--- config.mk ---
export PLATFORM = ihp-sg13g2
export DESIGN_NAME = reservoir_sequencer
export DESIGN_NICKNAME = d
export VERILOG_FILES = /design/src/rtl/reservoir_seq_pkg.sv /design/src/rtl/reservoir_input_mask.sv /design/src/rtl/reservoir_sequencer.sv
export SDC_FILE = /design/constraint.sdc
export NUM_CORES = 1
export LEC_CHECK = 0
export BUFFER_PORTS_ARGS = -buffer_cell sg13g2_buf_2
export CAP_MARGIN = 20
export CORE_MARGIN = 25
export CORE_UTILIZATION = 30
export DETAILED_ROUTE_END_ITERATION = 8
export GPL_TIMING_DRIVEN = 0
export PLACE_DENSITY = 0.52
export SLEW_MARGIN = 20
export SYNTH_ARGS = -nofsm -noshare
export SYNTH_HDL_FRONTEND = slang
export SYNTH_SLANG_ARGS = --single-unit
--- constraint.sdc ---
create_clock -name clk -period 7.6 [get_ports clk]
set_clock_uncertainty 0.2 [all_clocks]
set_input_delay 0.38 -clock clk [delete_from_list [all_inputs] [get_ports clk]]
set_output_delay 0.38 -clock clk [all_outputs]
set_load 0.02 [all_outputs]
--- src/rtl/reservoir_seq_pkg.sv ---
// Shared types and constants for the reservoir front-end sequencer.
package reservoir_seq_pkg;

    typedef enum logic [2:0] {
        ST_IDLE  = 3'd0,
        ST_CLEAR = 3'd1,
        ST_DRIVE = 3'd2,
        ST_WAIT  = 3'd3,
        ST_READ  = 3'd4,
        ST_EMIT  = 3'd5
    } seq_state_t;

    // Cycles at the start of WAIT during which res_valid is still stale from
    // before the res_en pulse and must not be trusted.
    localparam int BLANK_CYCLES = 1;
    localparam int BLANK_W      = 2;

endpackage

--- src/rtl/reservoir_input_mask.sv ---
// Per-virtual-node mask storage with a write port and the combinational
// scaled product (u * mask[rd_idx]) >> MASK_WIDTH.
module reservoir_input_mask
    import reservoir_seq_pkg::*;
#(
    parameter int NUM_VIRTUAL_NODES = 10,
    parameter int NW                = 4,
    parameter int INPUT_WIDTH       = 16,
    parameter int MASK_WIDTH        = 8
) (
    input  logic                   clk,
    input  logic                   rst,
    input  logic                   wr_en,
    input  logic [NW-1:0]          wr_addr,
    input  logic [MASK_WIDTH-1:0]  wr_data,
    input  logic [NW-1:0]          rd_idx,
    input  logic [INPUT_WIDTH-1:0] u,
    output logic [INPUT_WIDTH-1:0] scaled
);

    localparam int PW = INPUT_WIDTH + MASK_WIDTH;
    localparam logic [NW:0] NUM_EXT = (NW+1)'(NUM_VIRTUAL_NODES);

    logic [MASK_WIDTH-1:0] mask_q [NUM_VIRTUAL_NODES];
    logic [MASK_WIDTH-1:0] mask_d [NUM_VIRTUAL_NODES];
    logic [PW-1:0]         product;

    // Accept writes only to addresses that map onto a real node.
    always_comb begin
        mask_d = mask_q;
        if (wr_en && ({1'b0, wr_addr} < NUM_EXT)) begin
            mask_d[wr_addr] = wr_data;
        end
    end

    // Mask storage, cleared on reset.
    always_ff @(posedge clk) begin
        if (rst) begin
            for (int i = 0; i < NUM_VIRTUAL_NODES; i++) begin
                mask_q[i] <= '0;
            end
        end else begin
            mask_q <= mask_d;
        end
    end

    assign product = {{MASK_WIDTH{1'b0}}, u} * {{INPUT_WIDTH{1'b0}}, mask_q[rd_idx]};
    assign scaled  = INPUT_WIDTH'(product >> MASK_WIDTH);

endmodule

--- src/rtl/reservoir_sequencer.sv ---
// Front-end sequencer for the DFR reservoir: masks each sample per virtual
// node, drives the reservoir, then streams node states out. Optional WAIT
// watchdog enabled by defining RES_SEQ_TIMEOUT_EN.
//
// state | meaning
// IDLE  | ready for a sample or a clear request; mask writes accepted
// CLEAR | load zero into node idx, one node per cycle
// DRIVE | one-cycle res_en with masked sample for node idx
// WAIT  | blanking, then wait for res_valid before next node / readout
// READ  | select node idx, capture its state into out_*
// EMIT  | hold out_* until out_ready
module reservoir_sequencer
    import reservoir_seq_pkg::*;
#(
    parameter int NUM_VIRTUAL_NODES = 10,
    parameter int DATA_WIDTH        = 32,
    parameter int NODE_DATA_WIDTH   = 12,
    parameter int INPUT_WIDTH       = 16,
    parameter int MASK_WIDTH        = 8,
    parameter int TIMEOUT_CYCLES    = 4096,
    localparam int NW               = $clog2(NUM_VIRTUAL_NODES)
) (
    input  logic                       clk,
    input  logic                       rst,
    input  logic                       in_valid,
    output logic                       in_ready,
    input  logic [INPUT_WIDTH-1:0]     in_data,
    input  logic                       clear_req,
    input  logic                       cfg_mask_we,
    input  logic [NW-1:0]              cfg_mask_addr,
    input  logic [MASK_WIDTH-1:0]      cfg_mask_data,
    input  logic [3:0]                 cfg_eta,
    output logic                       res_en,
    output logic [DATA_WIDTH-1:0]      res_din,
    output logic [3:0]                 res_eta,
    input  logic                       res_valid,
    output logic                       res_load_node,
    output logic [NODE_DATA_WIDTH-1:0] res_load_din,
    output logic [NW-1:0]              res_node_sel,
    input  logic [NODE_DATA_WIDTH-1:0] res_node_dout,
    output logic                       out_valid,
    input  logic                       out_ready,
    output logic [NODE_DATA_WIDTH-1:0] out_data,
    output logic                       out_last,
    output logic                       busy,
    output logic                       timeout_err
);

    localparam logic [NW-1:0] LAST_IDX = NW'(NUM_VIRTUAL_NODES - 1);

    seq_state_t                 state_q, state_d;
    logic [NW-1:0]              idx_q, idx_d;
    logic [INPUT_WIDTH-1:0]     u_q, u_d;
    logic [3:0]                 eta_q, eta_d;
    logic [BLANK_W-1:0]         blank_q, blank_d;
    logic                       out_valid_q, out_valid_d;
    logic [NODE_DATA_WIDTH-1:0] out_data_q, out_data_d;
    logic                       out_last_q, out_last_d;
    logic                       mask_we;
    logic [INPUT_WIDTH-1:0]     scaled;
`ifdef RES_SEQ_TIMEOUT_EN
    localparam int TW = $clog2(TIMEOUT_CYCLES + 1);
    logic [TW-1:0]              wcnt_q, wcnt_d;
    logic                       err_q, err_d;
`endif

    reservoir_input_mask #(
        .NUM_VIRTUAL_NODES (NUM_VIRTUAL_NODES),
        .NW                (NW),
        .INPUT_WIDTH       (INPUT_WIDTH),
        .MASK_WIDTH        (MASK_WIDTH)
    ) u_mask (
        .clk     (clk),
        .rst     (rst),
        .wr_en   (mask_we),
        .wr_addr (cfg_mask_addr),
        .wr_data (cfg_mask_data),
        .rd_idx  (idx_q),
        .u       (u_q),
        .scaled  (scaled)
    );

    // Next-state, index and output-register logic for the sequencing FSM.
    always_comb begin
        state_d     = state_q;
        idx_d       = idx_q;
        u_d         = u_q;
        eta_d       = eta_q;
        blank_d     = blank_q;
        out_valid_d = out_valid_q;
        out_data_d  = out_data_q;
        out_last_d  = out_last_q;
        mask_we     = 1'b0;
`ifdef RES_SEQ_TIMEOUT_EN
        wcnt_d      = wcnt_q;
        err_d       = err_q;
`endif
        case (state_q)
            ST_IDLE: begin
                mask_we = cfg_mask_we;
                if (clear_req) begin
                    idx_d   = '0;
                    state_d = ST_CLEAR;
                end else if (in_valid) begin
                    u_d     = in_data;
                    eta_d   = cfg_eta;
                    idx_d   = '0;
                    state_d = ST_DRIVE;
                end
            end
            ST_CLEAR: begin
                if (idx_q == LAST_IDX) begin
                    idx_d   = '0;
                    state_d = ST_IDLE;
                end else begin
                    idx_d = idx_q + 1'b1;
                end
            end
            ST_DRIVE: begin
                blank_d = BLANK_W'(BLANK_CYCLES);
`ifdef RES_SEQ_TIMEOUT_EN
                wcnt_d  = TW'(TIMEOUT_CYCLES - 1);
`endif
                state_d = ST_WAIT;
            end
            ST_WAIT: begin
                if (blank_q != '0) begin
                    blank_d = blank_q - 1'b1;
                end else if (res_valid) begin
                    if (idx_q == LAST_IDX) begin
                        idx_d   = '0;
                        state_d = ST_READ;
                    end else begin
                        idx_d   = idx_q + 1'b1;
                        state_d = ST_DRIVE;
                    end
                end
`ifdef RES_SEQ_TIMEOUT_EN
                // Down-counter covers the whole WAIT, blanking included.
                if (!((blank_q == '0) && res_valid)) begin
                    if (wcnt_q == '0) begin
                        err_d   = 1'b1;
                        idx_d   = '0;
                        state_d = ST_IDLE;
                    end else begin
                        wcnt_d = wcnt_q - 1'b1;
                    end
                end
`endif
            end
            ST_READ: begin
                out_data_d  = res_node_dout;
                out_valid_d = 1'b1;
                out_last_d  = (idx_q == LAST_IDX);
                state_d     = ST_EMIT;
            end
            ST_EMIT: begin
                if (out_ready) begin
                    out_valid_d = 1'b0;
                    out_last_d  = 1'b0;
                    if (out_last_q) begin
                        idx_d   = '0;
                        state_d = ST_IDLE;
                    end else begin
                        idx_d   = idx_q + 1'b1;
                        state_d = ST_READ;
                    end
                end
            end
            default: begin
                state_d = ST_IDLE;
            end
        endcase
    end

    // State and datapath registers with synchronous reset.
    always_ff @(posedge clk) begin
        if (rst) begin
            state_q     <= ST_IDLE;
            idx_q       <= '0;
            u_q         <= '0;
            eta_q       <= '0;
            blank_q     <= '0;
            out_valid_q <= 1'b0;
            out_data_q  <= '0;
            out_last_q  <= 1'b0;
`ifdef RES_SEQ_TIMEOUT_EN
            wcnt_q      <= '0;
            err_q       <= 1'b0;
`endif
        end else begin
            state_q     <= state_d;
            idx_q       <= idx_d;
            u_q         <= u_d;
            eta_q       <= eta_d;
            blank_q     <= blank_d;
            out_valid_q <= out_valid_d;
            out_data_q  <= out_data_d;
            out_last_q  <= out_last_d;
`ifdef RES_SEQ_TIMEOUT_EN
            wcnt_q      <= wcnt_d;
            err_q       <= err_d;
`endif
        end
    end

    assign in_ready      = (state_q == ST_IDLE) && !clear_req;
    assign res_en        = (state_q == ST_DRIVE);
    assign res_din       = (state_q == ST_DRIVE) ?
                           {{(DATA_WIDTH-INPUT_WIDTH){1'b0}}, scaled} : '0;
    assign res_eta       = eta_q;
    assign res_load_node = (state_q == ST_CLEAR);
    assign res_load_din  = '0;
    assign res_node_sel  = idx_q;
    assign out_valid     = out_valid_q;
    assign out_data      = out_data_q;
    assign out_last      = out_last_q;
    assign busy          = (state_q != ST_IDLE);
`ifdef RES_SEQ_TIMEOUT_EN
    assign timeout_err   = err_q;
`else
    assign timeout_err   = 1'b0;
`endif

endmodule

--- ihp-sg13g2_excerpts/config.mk ---
# Excerpt of ihp-sg13g2/config.mk
# The design's config.mk overrides what is set with ?=.
export DONT_USE_CELLS += \
sg13g2_lgcp_1 \
sg13g2_sighold \
sg13g2_slgcp_1 \
sg13g2_dfrbp_2
export MIN_ROUTING_LAYER    ?= Metal2
export MAX_ROUTING_LAYER    ?= Metal5
--- ihp-sg13g2_excerpts/tech.lef ---
# Excerpt of ihp-sg13g2/lef/sg13g2_tech.lef
LAYER Metal2
  TYPE ROUTING ;
  DIRECTION VERTICAL ;
  PITCH 0.48 ;
  WIDTH 0.20 ;
END Metal2
LAYER Metal3
  TYPE ROUTING ;
  DIRECTION HORIZONTAL ;
  PITCH 0.42 ;
  WIDTH 0.20 ;
END Metal3
LAYER Metal4
  TYPE ROUTING ;
  DIRECTION VERTICAL ;
  PITCH 0.48 ;
  WIDTH 0.20 ;
END Metal4
LAYER Metal5
  TYPE ROUTING ;
  DIRECTION HORIZONTAL ;
  PITCH 0.42 ;
  WIDTH 0.20 ;
END Metal5
# Excerpt of ihp-sg13g2/lef/sg13g2_stdcell.lef
SITE CoreSite
  CLASS CORE ;
  SIZE 0.48 BY 3.78 ;
END CoreSite
--- ihp-sg13g2_excerpts/setRC.tcl ---
# Excerpt of ihp-sg13g2/setRC.tcl
# Resistance in kohm and capacitance in pF, per um of wire. Final timing uses extracted values instead.
set_layer_rc -layer Metal2 -resistance 2.53519E-03 -capacitance 1.69121E-04
set_layer_rc -layer Metal3 -resistance 1.54329E-03 -capacitance 1.82832E-04
set_layer_rc -layer Metal4 -resistance 6.31424E-04 -capacitance 1.66454E-04
set_layer_rc -layer Metal5 -resistance 6.84051E-04 -capacitance 8.57431E-05
set_wire_rc -signal -resistance 2.07259E-03 -capacitance 1.73072E-04
set_wire_rc -clock -resistance 2.48603E-03 -capacitance 1.44812E-04
--- ihp-sg13g2_excerpts/cells.lib ---
/* Parts of the Liberty data used for synthesis and timing (excerpt, values as in the source). It
   holds, for a selection of cell families, the type with the most instances after synthesis of the
   first run. It also covers part of the worst setup path after synthesis of the first run. Delay
   tables are given for some arcs of that path. Where several tables fit an arc's edges, the slowest
   sets its delay; tables that set no delay on this path are left out. Other cells, attributes and
   tables are omitted. */
/* ihp-sg13g2/lib/sg13g2_stdcell_typ_1p20V_25C.lib */
library (sg13g2_stdcell_typ_1p20V_25C) {
  delay_model : table_lookup;
  capacitive_load_unit (1,pf);
  leakage_power_unit : "1pW";
  time_unit : "1ns";
  voltage_unit : "1V";
  nom_temperature : 25;
  nom_voltage : 1.2;
  operating_conditions (sg13g2_stdcell_typ_1p20V_25C) {
    process : 1;
    temperature : 25;
    voltage : 1.2;
  }
  lu_table_template (TIMING_DELAY_7x7ds1) {
    variable_1 : input_net_transition;
    variable_2 : total_output_net_capacitance;
  }
  cell (sg13g2_a21oi_1) {
    area : 9.072;
    cell_leakage_power : 114.477;
    pin (Y) {
      direction : "output";
      function : "!((A1*A2)+B1)";
    }
    pin (A1) {
      direction : "input";
      capacitance : 0.00301392;
    }
    pin (A2) {
      direction : "input";
      capacitance : 0.00304949;
    }
    pin (B1) {
      direction : "input";
      capacitance : 0.00287829;
    }
  }
  cell (sg13g2_buf_1) {
    area : 7.2576;
    cell_leakage_power : 110.317;
    pin (X) {
      direction : "output";
      function : "A";
    }
    pin (A) {
      direction : "input";
      capacitance : 0.00226339;
    }
  }
  cell (sg13g2_dfrbpq_1) {
    area : 48.9888;
    pin (Q) {
      direction : "output";
      function : "IQ";
      timing () {
        related_pin : "CLK";
        timing_sense : non_unate;
        timing_type : rising_edge;
        cell_rise (TIMING_DELAY_7x7ds1) {
          index_1 ("0.0186, 0.0966, 0.174, 0.3294, 0.6408, 1.263, 2.5074");
          index_2 ("0.001, 0.0234, 0.039, 0.0648, 0.108, 0.18, 0.3");
          values ( \
            "0.156312, 0.221556, 0.264872, 0.336742, 0.456284, 0.655461, 0.98727", \
            "0.193883, 0.259702, 0.303134, 0.374646, 0.494267, 0.693571, 1.02603", \
            "0.219552, 0.28525, 0.328671, 0.400172, 0.519756, 0.718981, 1.05283", \
            "0.258003, 0.323679, 0.367198, 0.438686, 0.558207, 0.75734, 1.0894", \
            "0.313349, 0.378983, 0.422406, 0.494019, 0.613563, 0.812697, 1.14462", \
            "0.389671, 0.455303, 0.498808, 0.570266, 0.689911, 0.889149, 1.22102", \
            "0.492522, 0.55849, 0.601935, 0.673454, 0.793027, 0.992345, 1.32417" \
          );
        }
      }
    }
    pin (CLK) {
      direction : "input";
      capacitance : 0.00276968;
    }
    pin (D) {
      direction : "input";
      capacitance : 0.00141962;
    }
    pin (RESET_B) {
      direction : "input";
      capacitance : 0.00508666;
    }
    ff (IQ,IQN) {
      clear : "RESET_B'";
      clocked_on : "CLK";
      next_state : "D";
    }
  }
  cell (sg13g2_nand2_1) {
    area : 7.2576;
    cell_leakage_power : 81.2456;
    pin (Y) {
      direction : "output";
      function : "!(A*B)";
    }
    pin (A) {
      direction : "input";
      capacitance : 0.00288593;
    }
    pin (B) {
      direction : "input";
      capacitance : 0.00297812;
    }
  }
  cell (sg13g2_nor2_1) {
    area : 7.2576;
    cell_leakage_power : 82.9235;
    pin (Y) {
      direction : "output";
      function : "!(A+B)";
    }
    pin (A) {
      direction : "input";
      capacitance : 0.00304068;
    }
    pin (B) {
      direction : "input";
      capacitance : 0.00291906;
    }
  }
  cell (sg13g2_nor3_1) {
    area : 9.072;
    pin (Y) {
      direction : "output";
      function : "!(A+B+C)";
      timing () {
        related_pin : "A";
        timing_sense : negative_unate;
        timing_type : combinational;
        cell_fall (TIMING_DELAY_7x7ds1) {
          index_1 ("0.0186, 0.0966, 0.174, 0.3294, 0.6408, 1.263, 2.5074");
          index_2 ("0.001, 0.0234, 0.039, 0.0648, 0.108, 0.18, 0.3");
          values ( \
            "0.0278029, 0.0786997, 0.112268, 0.167292, 0.258999, 0.411497, 0.665395", \
            "0.0590057, 0.125673, 0.161481, 0.217407, 0.309087, 0.461483, 0.715203", \
            "0.0774816, 0.161785, 0.203353, 0.263944, 0.358093, 0.510699, 0.764345", \
            "0.102843, 0.216692, 0.26917, 0.342482, 0.448096, 0.60715, 0.861856", \
            "0.136892, 0.296937, 0.368279, 0.46441, 0.595926, 0.780998, 1.05418", \
            "0.17963, 0.408639, 0.510187, 0.642554, 0.821055, 1.05737, 1.38524", \
            "0.229591, 0.550907, 0.699447, 0.892119, 1.14014, 1.46802, 1.89721" \
          );
        }
      }
    }
    pin (A) {
      direction : "input";
      capacitance : 0.00301098;
    }
    pin (B) {
      direction : "input";
      capacitance : 0.00302226;
    }
    pin (C) {
      direction : "input";
      capacitance : 0.00289876;
    }
  }
  cell (sg13g2_o21ai_1) {
    area : 9.072;
    cell_leakage_power : 126.64;
    pin (Y) {
      direction : "output";
      function : "!((A1+A2)*B1)";
    }
    pin (A1) {
      direction : "input";
      capacitance : 0.00337155;
    }
    pin (A2) {
      direction : "input";
      capacitance : 0.0033406;
    }
    pin (B1) {
      direction : "input";
      capacitance : 0.00320963;
    }
  }
  cell (sg13g2_xor2_1) {
    area : 14.5152;
    pin (X) {
      direction : "output";
      function : "(A^B)";
      timing () {
        related_pin : "B";
        timing_sense : positive_unate;
        timing_type : combinational;
        when : "!A";
        cell_rise (TIMING_DELAY_7x7ds1) {
          index_1 ("0.0186, 0.0966, 0.174, 0.3294, 0.6408, 1.263, 2.5074");
          index_2 ("0.001, 0.0234, 0.039, 0.0648, 0.108, 0.18, 0.3");
          values ( \
            "0.0748588, 0.203347, 0.292217, 0.440351, 0.688996, 1.10486, 1.79748", \
            "0.106176, 0.236836, 0.326459, 0.474968, 0.723575, 1.1395, 1.83238", \
            "0.127468, 0.258204, 0.347816, 0.496313, 0.745252, 1.16054, 1.85355", \
            "0.158904, 0.289961, 0.379787, 0.528071, 0.776976, 1.1926, 1.8856", \
            "0.203132, 0.33678, 0.426962, 0.574869, 0.823816, 1.23898, 1.93141", \
            "0.26273, 0.40308, 0.493507, 0.641577, 0.890709, 1.30495, 1.99694", \
            "0.338786, 0.497061, 0.586137, 0.734581, 0.983348, 1.39776, 2.08997" \
          );
        }
      }
    }
    pin (A) {
      direction : "input";
      capacitance : 0.00574527;
    }
    pin (B) {
      direction : "input";
      capacitance : 0.00513561;
    }
  }
}
### Yosys cells after proc, flatten, opt, wreduce, memory -nomap -nowiden

Cells that the tools add are included.

* logic and storage cells: 85
* bits in registers: 123
* bits of input ports: 51
* output and inout bits: 71

* mux-type cells: 30
* $add $sub $neg: 2
* bitwise logic cells: 3
* magnitude comparators: 4
* reductions and logical operators: 15
* equality and inequality tests: 12
* multiply operators: 1

Operators with widths (number)
* $bwmux 80: 1
* $bmux 8 s4: 1
* $demux 8 s4: 1
* $mux 4: 7
* $mul 16x8->24: 1
* $mux 3: 8
* $mux 8: 3
* $pmux 3 s6: 1
* $mux 16: 1
* $pmux 4 s4: 1
* $ge 5x5->1 const B: 2
* $not 4->5: 2
* $reduce_and 5->1: 2
* $ne 2x2->1 const B: 4
* $eq 3x2->1 const B: 2
* $eq 3x3->1 const B: 2
* $reduce_bool 2->1: 3
* $lt 5x1->1 const B: 1
* $add 4x1->4 const B: 1
* $eq 4x4->1 const B: 1
* $lt 4x4->1 const B: 1
* $pmux 1 s2: 2
* $pmux 2 s2: 1
* $reduce_and 2->1: 2
* 13 further kinds: 16

### Depth between registers and ports, before layout

Gate-level depths: netlist of the first run.

* word-level depth: 6
* depth in mapped cells: 32
* depth with buffers taken out: 21

### Modules after synthesis

From an unflattened synthesis of the first run, not the netlist that was laid out.

* cell total of the unflattened synthesis: 1866
* area total of the unflattened synthesis: 23299.2 µm²

By module, submodules not included
* reservoir_input_mask: area each 18859.4 µm², cells an instance 1580, instances 1, seq. area each 3919.1 µm²
* reservoir_sequencer: area each 4439.8 µm², cells an instance 286, instances 1, seq. area each 2106.5 µm²

### Worst setup path before layout of the first run

No wires, ideal clock.

* path type: register -> output
* start: register idx_q[0] (netlist: res_node_sel[0])
* end: output port res_din[15]
* data arrival time: 3.470 ns
* required time: 7.020 ns
* setup slack: 3.550 ns
* path buffers: 6
* cell stages (with the launch flop): 28
* path through: dfrbpq_1 buf_8 buf_8 mux4_1 nor2_1 nor3_1 o21ai_1 buf_1 xor2_1 xor2_1 buf_2 xnor2_1 mux2_1 nor4_2 a21o_1 and2_1 xor2_1 nand3_1 buf_1 o21ai_1 a22oi_1 o21ai_1 and3_2 buf_4 a21oi_2 o21ai_1 a221oi_1 nor2_1

* cells in the longest elaborated chain, start to end: 6

Ends and longest elaborated chain
* from (decl): RTL line reservoir_sequencer.sv:52 `logic [NW-1:0] idx_q, idx_d;`
* from (signal assigned): RTL line reservoir_sequencer.sv:193 `idx_q <= idx_d;`
* $not 4->5 (implied by the code): RTL line reservoir_input_mask.sv:47 `assign product = {{MASK_WIDTH{1'b0}}, u} * {{INPUT_WIDTH{1'b0}}, mask_q[rd_idx]};`
* $bmux 8 s4: RTL line reservoir_input_mask.sv:47
* $mux 8 (implied by the code) (2 in a row): RTL line reservoir_input_mask.sv:47
* $mul 16x8->24: RTL line reservoir_input_mask.sv:47
* $mux 16: RTL line reservoir_sequencer.sv:209 `assign res_din = (state_q == ST_DRIVE) ?`
* to (decl): RTL line reservoir_sequencer.sv:34 `output logic [DATA_WIDTH-1:0] res_din,`

No other way between the ends. The select of a mux whose other input is x is not followed.

### Worst setup path after layout of the first run

Ends and elaborated chain as after synthesis.

### Use of the excerpt's cells after synthesis of the first run

Cells by type
* nand2_1: number 250, total area 1814.4 µm²
* o21ai_1: number 196, total area 1778.1 µm²
* a21oi_1: number 188, total area 1705.5 µm²
* buf_1: number 187, total area 1357.2 µm²
* nor2_1: number 140, total area 1016.1 µm²
* dfrbpq_1: number 123, total area 6025.6 µm²
* xor2_1: number 63, total area 914.5 µm²
* nor3_1: number 35, total area 317.5 µm²
* other types (34): number 656, total area 7974.9 µm²
* total: number 1838, total area 22903.8 µm²

### Cell delays on the worst setup path before layout of the first run

No wires, ideal clock.

* path type: register -> output
* clock arrival at the launching flip-flop: 0.0000 ns

Arcs
* dfrbpq_1: arc CLK->Q, edge in and out rise->rise, slew at the input 0.0000 ns, load capacitance 0.0287 pF, arc delay 0.2272 ns, arrival at the output 0.2272 ns
* buf_8: arc A->X, edge in and out rise->rise, slew at the input 0.1244 ns, load capacitance 0.0611 pF, arc delay 0.1266 ns, arrival at the output 0.3538 ns
* buf_8: arc A->X, edge in and out rise->rise, slew at the input 0.0474 ns, load capacitance 0.0535 pF, arc delay 0.0905 ns, arrival at the output 0.4443 ns
* mux4_1: arc S0->X, edge in and out rise->fall, slew at the input 0.0409 ns, load capacitance 0.0053 pF, arc delay 0.2218 ns, arrival at the output 0.6661 ns
* nor2_1: arc B->Y, edge in and out fall->rise, slew at the input 0.0457 ns, load capacitance 0.0056 pF, arc delay 0.0713 ns, arrival at the output 0.7374 ns
* nor3_1: arc A->Y, edge in and out rise->fall, slew at the input 0.0689 ns, load capacitance 0.0068 pF, arc delay 0.0638 ns, arrival at the output 0.8012 ns
* o21ai_1: arc A1->Y, edge in and out fall->rise, slew at the input 0.0498 ns, load capacitance 0.0023 pF, arc delay 0.0874 ns, arrival at the output 0.8886 ns
* buf_1: arc A->X, edge in and out rise->rise, slew at the input 0.0622 ns, load capacitance 0.0165 pF, arc delay 0.1140 ns, arrival at the output 1.0025 ns
* xor2_1: arc B->X, edge in and out rise->rise, slew at the input 0.0770 ns, load capacitance 0.0103 pF, arc delay 0.1525 ns, arrival at the output 1.1550 ns
* xor2_1: arc B->X, edge in and out rise->rise, slew at the input 0.1211 ns, load capacitance 0.0027 pF, arc delay 0.1226 ns, arrival at the output 1.2776 ns
* buf_2: arc A->X, edge in and out rise->rise, slew at the input 0.0561 ns, load capacitance 0.0208 pF, arc delay 0.1047 ns, arrival at the output 1.3823 ns
* xnor2_1: arc A->Y, edge in and out rise->rise, slew at the input 0.0547 ns, load capacitance 0.0157 pF, arc delay 0.1554 ns, arrival at the output 1.5377 ns
* [4 not listed]
* xor2_1: arc B->X, edge in and out rise->rise, slew at the input 0.0471 ns, load capacitance 0.0086 pF, arc delay 0.1300 ns, arrival at the output 2.3016 ns
* nand3_1: arc A->Y, edge in and out rise->fall, slew at the input 0.1000 ns, load capacitance 0.0022 pF, arc delay 0.0783 ns, arrival at the output 2.3799 ns
* buf_1: arc A->X, edge in and out fall->fall, slew at the input 0.0580 ns, load capacitance 0.0127 pF, arc delay 0.0985 ns, arrival at the output 2.4783 ns
* o21ai_1: arc A1->Y, edge in and out fall->rise, slew at the input 0.0493 ns, load capacitance 0.0032 pF, arc delay 0.0934 ns, arrival at the output 2.5718 ns
* a22oi_1: arc B1->Y, edge in and out rise->fall, slew at the input 0.0826 ns, load capacitance 0.0098 pF, arc delay 0.1009 ns, arrival at the output 2.6727 ns
* o21ai_1: arc A1->Y, edge in and out fall->rise, slew at the input 0.0897 ns, load capacitance 0.0026 pF, arc delay 0.1042 ns, arrival at the output 2.7769 ns
* and3_2: arc C->X, edge in and out rise->rise, slew at the input 0.0695 ns, load capacitance 0.0039 pF, arc delay 0.1502 ns, arrival at the output 2.9271 ns
* buf_4: arc A->X, edge in and out rise->rise, slew at the input 0.0359 ns, load capacitance 0.0132 pF, arc delay 0.0901 ns, arrival at the output 3.0172 ns
* a21oi_2: arc A2->Y, edge in and out rise->fall, slew at the input 0.0314 ns, load capacitance 0.0032 pF, arc delay 0.0500 ns, arrival at the output 3.0671 ns
* o21ai_1: arc A2->Y, edge in and out fall->rise, slew at the input 0.0560 ns, load capacitance 0.0082 pF, arc delay 0.1240 ns, arrival at the output 3.1911 ns
* a221oi_1: arc A2->Y, edge in and out rise->fall, slew at the input 0.1214 ns, load capacitance 0.0028 pF, arc delay 0.1048 ns, arrival at the output 3.2959 ns
* nor2_1: arc B->Y, edge in and out fall->rise, slew at the input 0.0799 ns, load capacitance 0.0200 pF, arc delay 0.1740 ns, arrival at the output 3.4700 ns

* data arrival time: 3.4700 ns
* required time: 7.0200 ns
* setup slack: 3.5500 ns

==> run_results.csv, run 1 <==
group,metric,value,unit
status,violations,"fanout limit",
power_and_ir_drop,power.density,72.16,mW/mm^2
route,vias,13190,
route,wl_per_cell,28.42,um
sta,worst_slew_pin_slew,0.5415,ns
logic_synthesis,syn-cell-area,0.02290,mm^2
grt,antenna_found_initial,0,
logic_synthesis,ys_seq_elements,123,
clock_network,clock_latency,0.37,ns
route,routed_wl,63480,um
finish,layout-drive-gt1-share,0.09355,
floorplan,dieArea,0.1065,mm^2
route,wl_metal3,29150,um
sta,maxSlewHeadroom,0.7840,
worst_hold_path,hold_path.class,"in -> reg",
sta,final.setup.worst_slack,1.513,ns
grt,grt.metal4_usage,0.002810,
logic_synthesis,synth_top_area_share,0.2631,
worst_setup_path,path_max_fanout,8,
sta,rsz0062_at_grt,"false",
power_and_ir_drop,ir_worst_vdd,1894,uV
finish,fill_cells,5028,
worst_setup_path,r2r_cells,13,
grt,grt_overflow,0,
clock_network,cts_made_buffers,49,
worst_setup_path,start_kind,"flop",
route,via_per_inst,5.904,
clock_network,htreeDepth,5,
floorplan,num_rows,72,
placed_design,dp.cells,2152,
finish,antenna_cells,0,
logic_synthesis,yosysWarnings,1,
clock_network,cts.sinks,123,
sta,slew_viol_final,0,
route,dr.pass1.iters,5,
sta,setup-tns-final,0,ns
sta,setup_viol,0,
sta,hold_ws,0.009718,ns
grt,grtUsagemetal2,0.1805,
floorplan,tap_cells,0,
grt,busiest_layer,"Metal2",
floorplan,dieWidth,326.3,um
worst_setup_path,r2r-start,"state_q[1]$_SDFFE_PP0P_",
route,wirelength_metal2,31990,um
clock_network,cts_buffer_depth,3,
route,drc,0,
sta,fin_crit,6.087,ns
clock_network,post-cts-setup-buffers,0,
sta,hold_violations,0,
sta,max_freq,164.3,MHz
route,antenna_left,0,
clock_network,clkSlewWorstSetupHoldPaths,0.03,ns
worst_setup_path,end_kind,"primary output",
finish,final_cell_mix,"buf_1 (271), nand2_1 (250), o21ai_1 (196), a21oi_1 (188), nor2_1 (140)",
grt,grt_max_degree,17,
floorplan,coreArea,0.07499,mm^2
finish,area_delta_synth_final,19.26,%
logic_synthesis,synthTopCellsByArea,"dfrbpq_1 (26%), nand2_1 (7.9%), xnor2_1 (7.9%)",
logic_synthesis,syn_inst,1838,
worst_setup_path,required,7.02,ns
placed_design,dp_hpwl,51430,um
logic_synthesis,synth-seq-area-share,0.2631,
sta,drv_fanout,1,
power_and_ir_drop,total_power,1.971,mW
status,status,"finished, violations left",
floorplan,start_util,0.3055,
placed_design,dp_slack,1.898,ns
route,wl_metal4,2337,um
flow_run,drv_cap,0,
placed_design,port_buffers,80,
clock_network,cts_tree,"done",
worst_setup_path,cpPeakStageDelay,0.27,ns
floorplan,io_pins,122,
route,drt_iter0_markers,715,
worst_setup_path,endpoint,"res_din[15]",
worst_setup_path,rrSetupSlack,5.09,ns
worst_setup_path,cp.arrival,5.51,ns
worst_setup_path,startpoint,"res_node_sel[0]$_SDFFE_PP0P_",
logic_synthesis,yosys.area.top_type,"dfrbpq_1",
finish,finalNetCount,2282,
grt,grtUsageTotal,0.07679,
finish,multi_input_area,0.01457,mm^2
finish,regArea,0.006026,mm^2
clock_network,cts.root.buffer_cell,"buf_8",
logic_synthesis,synth_cell_types,42,
grt,grt_pass1_vias,13380,
worst_setup_path,r2r-end,"u_mask.mask_q[70]$_SDFFE_PP0P_",
placed_design,gp_congestion,0.5464,
floorplan,die_h,326.3,um
finish,final_common_cell,"buf_1",
finish,layoutNonFillerInstCount,2234,
worst_setup_path,critPathSlowestCell,"buf_1",
sta,period_share,0.8009,
grt,grt_pass1_wl,95120,um
grt,grt.metal3_usage,0.1289,
worst_setup_path,critPathKind,"reg -> out",
logic_synthesis,avgSynthCellArea,12.46,um^2
power_and_ir_drop,leakage,3084,nW
worst min-delay path by stage:
stage                     slack (ns)  cells after the start                     from                      end
after floorplan                 0.07                      2  blank_q[1]$_SDFFE_PP0P_  blank_q[1]$_SDFFE_PP0P_
after global placement          0.08                      2  blank_q[1]$_SDFFE_PP0P_  blank_q[1]$_SDFFE_PP0P_
after detailed placement        0.09                      2  blank_q[1]$_SDFFE_PP0P_  blank_q[1]$_SDFFE_PP0P_
after CTS                     0.0008                      3               in_data[3]      u_q[3]$_SDFFE_PP0P_
after global routing            0.02                      3              in_data[15]     u_q[15]$_SDFFE_PP0P_
final                           0.01                      3               in_data[3]      u_q[3]$_SDFFE_PP0P_
worst max-delay path: cells and delay by family, from the launching register on:
family / cells / cell delay [ns]
AO/OA/AOI/OAI: 8 / 0.89
XOR/XNOR: 5 / 0.82
buffers and inverters: 13 / 2.04
flip-flops: 1 / 0.19
AND/OR/NAND/NOR: 8 / 1.17
kinds of logic after synthesis:
logic type | synth area share
buf+inv | 0.1004
compound gates | 0.2000
xor+xnor | 0.1185
other cells | 0.0006337
simple gates | 0.2680
flops | 0.2631
mux | 0.04943
routing by layer:
layer   vias to the layer above  part of all wire
Metal3                      311              0.46
Metal4                        2             0.037
Metal5                        -          0.000063
Metal2                     6026              0.50
Metal1                     6850                 -
stage by stage:
stage          area (um^2)  utilization
2_1_floorplan        23990            -
3_3_place_gp         24720       0.3297
3_5_place_dp         25330       0.3378
4_1_cts              27320       0.3643
5_1_grt              27320       0.3643
6_report             27320       0.3643
area by class of cell:
| type | instances | share of cell area |
|---|---|---|
| clock buffers | 49 | 0.05506 |
| tie cells | 152 | 0.04038 |
| inverters | 34 | 0.007040 |
| plain buffers | 241 | 0.07711 |
| flip-flops and latches | 123 | 0.2206 |
| clock inverters | 5 | 0.0009963 |
| repair buffers | 192 | 0.06562 |
| multi-input cells | 1438 | 0.5332 |
flip-flops by register name, summed over array words and instances (netlist names):
register / cells
out_valid: 1
u_q: 16
out_data: 12
res_node_sel: 4
blank_q: 2
res_eta: 4
state_q: 3
out_last: 1
u_mask.mask_q: 80
power breakdown:
part	internal, mW	switching (mW)	total, mW
sequential	0.893	0.00342	0.896
clock	0.626	0.271	0.899
combinational	0.0656	0.110	0.176
total	1.58	0.384	1.97
repair_timing:
item / 4_1_cts / 5_1_grt
endpoints found under the hold margin: 28 / 0
resized for setup: 0 / 0
hold buffers: 28 / 0
setup endpoints to repair: 0 / 0
synth_stat cells (all sizes together):
cell type    n
nand3b       9
or3         15
nand3       46
nor3        36
or2         26
nand4       15
mux2        54
tiehi        1
a21o        30
and2        47
dfrbpq     123
xnor2      124
inv         34
tielo        1
nor2b       31
nand2b      64
nor4        16
nand2      254
a21oi      194
and4         3
xor2        63
and3        12
mux4         4
a221oi      20
or4          4
buf        241
nor2       144
o21ai      196
a22oi       31
No activity file was read; power rests on OpenSTA's default activity.
==> run 2, diff against run 1 <==
--- a/config.mk
+++ b/config.mk
@@ -11,7 +11,7 @@
 export CORE_UTILIZATION = 30
 export DETAILED_ROUTE_END_ITERATION = 8
 export GPL_TIMING_DRIVEN = 0
-export PLACE_DENSITY = 0.52
+export PLACE_DENSITY = 0.54
 export SLEW_MARGIN = 20
 export SYNTH_ARGS = -nofsm -noshare
 export SYNTH_HDL_FRONTEND = slang
==> constraint.sdc (replaced) <==
create_clock -name clk -period 5.5 [get_ports clk]
set_clock_uncertainty 0.2 [all_clocks]
set_input_delay 0.275 -clock clk [delete_from_list [all_inputs] [get_ports clk]]
set_output_delay 0.275 -clock clk [all_outputs]
set_load 0.02 [all_outputs]
==> run_results.csv, run 2 (synthesis results as in run 1) <==
group,metric,value,unit
status,status,"finished, violations left",
status,violations,"fanout limit",
sta,maxSlewHeadroom,0.8062,
finish,layout-drive-gt1-share,0.1113,
route,wl_per_cell,27.82,um
worst_setup_path,end_kind,"primary output",
grt,grt_pass1_wl,93930,um
placed_design,port_buffers,80,
sta,hold_violations,0,
route,dr.pass1.iters,4,
worst_hold_path,min_path_cells,3,
finish,final_core_util,0.3729,
sta,max_freq,194.3,MHz
finish,regMostFlops,"u_mask.mask_q",
sta,slew_viol_final,0,
floorplan,tap_cells,0,
grt,grt.metal3_usage,0.1243,
worst_setup_path,cpPeakStageDelay,0.20,ns
worst_hold_path,hold_path.class,"in -> reg",
floorplan,num_rows,72,
power_and_ir_drop,leakage,3053,nW
finish,largest_reg_flops,80,
power_and_ir_drop,power.density,97.33,mW/mm^2
grt,busiest_layer,"Metal2",
route,drc,0,
clock_network,cts.root.buffer_cell,"buf_8",
sta,fin_crit,5.146,ns
route,antenna_left,0,
worst_setup_path,critPathKind,"reg -> out",
clock_network,cts_tree,"done",
worst_setup_path,r2r_cells,13,
grt,grt_overflow,0,
placed_design,gp_congestion,0.5537,
worst_setup_path,cp.arrival,4.67,ns
clock_network,clock_latency,0.37,ns
sta,drv_fanout,1,
clock_network,cts_buffer_depth,3,
placed_design,dp_hpwl,51210,um
sta,period_share,0.9357,
sta,worst_slew_pin_slew,0.4859,ns
floorplan,dieArea,0.1065,mm^2
floorplan,dieWidth,326.3,um
finish,antenna_cells,0,
clock_network,cts_made_buffers,49,
worst_setup_path,required,5.03,ns
finish,final_cell_mix,"buf_1 (262), nand2_1 (248), o21ai_1 (196), a21oi_1 (186), nor2_1 (139)",
power_and_ir_drop,ir_worst_vdd,6419,uV
grt,antenna_found_initial,0,
grt,grt_max_degree,17,
finish,area_delta_synth_final,22.07,%
route,vias,13380,
grt,grtUsagemetal2,0.1817,
grt,grtUsageTotal,0.07556,
route,via_per_inst,5.886,
clock_network,cts.sinks,123,
worst_setup_path,crit_path_frequent_cell,"buf_2",
route,drt_iter0_markers,722,
clock_network,clkSlewWorstSetupHoldPaths,0.02,ns
grt,grt.metal4_usage,0.001900,
sta,hold_ws,0.01975,ns
floorplan,coreArea,0.07499,mm^2
clock_network,htreeDepth,5,
grt,grt_pass1_vias,13350,
sta,setup-tns-final,0,ns
finish,final_common_cell,"buf_1",
worst_setup_path,critPathSlowestCell,"dfrbpq_1",
flow_run,drv_cap,0,
sta,setup_viol,0,
finish,finalNetCount,2322,
placed_design,dpl-instance-area,0.02533,mm^2
floorplan,io_pins,122,
worst_setup_path,start_kind,"flop",
worst_setup_path,path_max_fanout,8,
route,routed_wl,63260,um
finish,fin_area,0.02796,mm^2
finish,fill_cells,5008,
floorplan,start_util,0.3055,
floorplan,die_h,326.3,um
==> run 2: changes by cell type in the layout (fill, tap and decap cells not counted), moves of 3 or more <==
cell | before | now
buf_8 | 46 | 49
buf_2 | 108 | 131
buf_1 | 271 | 262
buf_4 | 13 | 20
dlygate4sd3_1 | 28 | 44
==> run 2: final timing paths <==
path / startpoint / end / slack, ns
setup / recovery: res_node_sel[0]$_SDFFE_PP0P_ / res_din[14] / 0.35
setup reg to reg: state_q[1]$_SDFFE_PP0P_ / u_mask.mask_q[68]$_SDFFE_PP0P_ / 3.04
hold reg to reg: blank_q[1]$_SDFFE_PP0P_ / blank_q[1]$_SDFFE_PP0P_ / 0.09
hold / removal: cfg_mask_data[6] / u_mask.mask_q[6]$_SDFFE_PP0P_ / 0.02
==> run 2: layout make-up <==
cell class              instances  area (um^2)  area share
repair buffers                232         2353     0.08417
inverters                      34        192.3    0.006879
plain buffers                 241         2123     0.07592
clock buffers                  49         1504     0.05380
multi-input cells            1438        14630      0.5233
clock inverters                 5        27.22   0.0009734
flip-flops and latches        123         6026      0.2155
tie cells                     152         1103     0.03945
==> run 2: repair_timing <==
item / in CTS / in global routing
setup endpoints to repair: 10 / 7
gates resized for setup: 20 / 30
setup buffers: 4 / 20
hold buffers: 43 / 1
pin swaps: 6 / 26
endpoints found under the hold margin: 43 / 1
==> run 2: layer usage <==
metal,vias up,routed length [um]
Metal1,6932,-
Metal2,6119,32210
Metal3,331,28610
Metal4,2,2436
Metal5,-,3
==> run 2: power breakdown <==
part           total, mW  switching [mW]  internal (mW)
clock               1.23           0.361          0.864
combinational      0.255           0.154          0.100
sequential          1.24         0.00486           1.23
==> run 2: critical path, delay by kind of cell (launching register included) <==
kind | cells | cell delay, ns
AOI/OAI and AO/OA | 8 | 0.84
xor gates and xnor gates | 5 | 0.55
buffers and inverters | 15 | 1.79
DFF | 1 | 0.20
muxes | 1 | 0.17
and+or+nand+nor | 6 | 0.73
==> run 2: metrics by stage <==
step	power [mW]	setup WS (ns)	instances
6_report	2.721	0.3537	2274
5_1_grt	2.806	-0.01638	2274
4_1_cts	2.722	0.005558	2253
3_5_place_dp	1.474	-0.09330	2152
3_3_place_gp	1.456	0.7605	2068
2_1_floorplan	1.388	1.555	1988
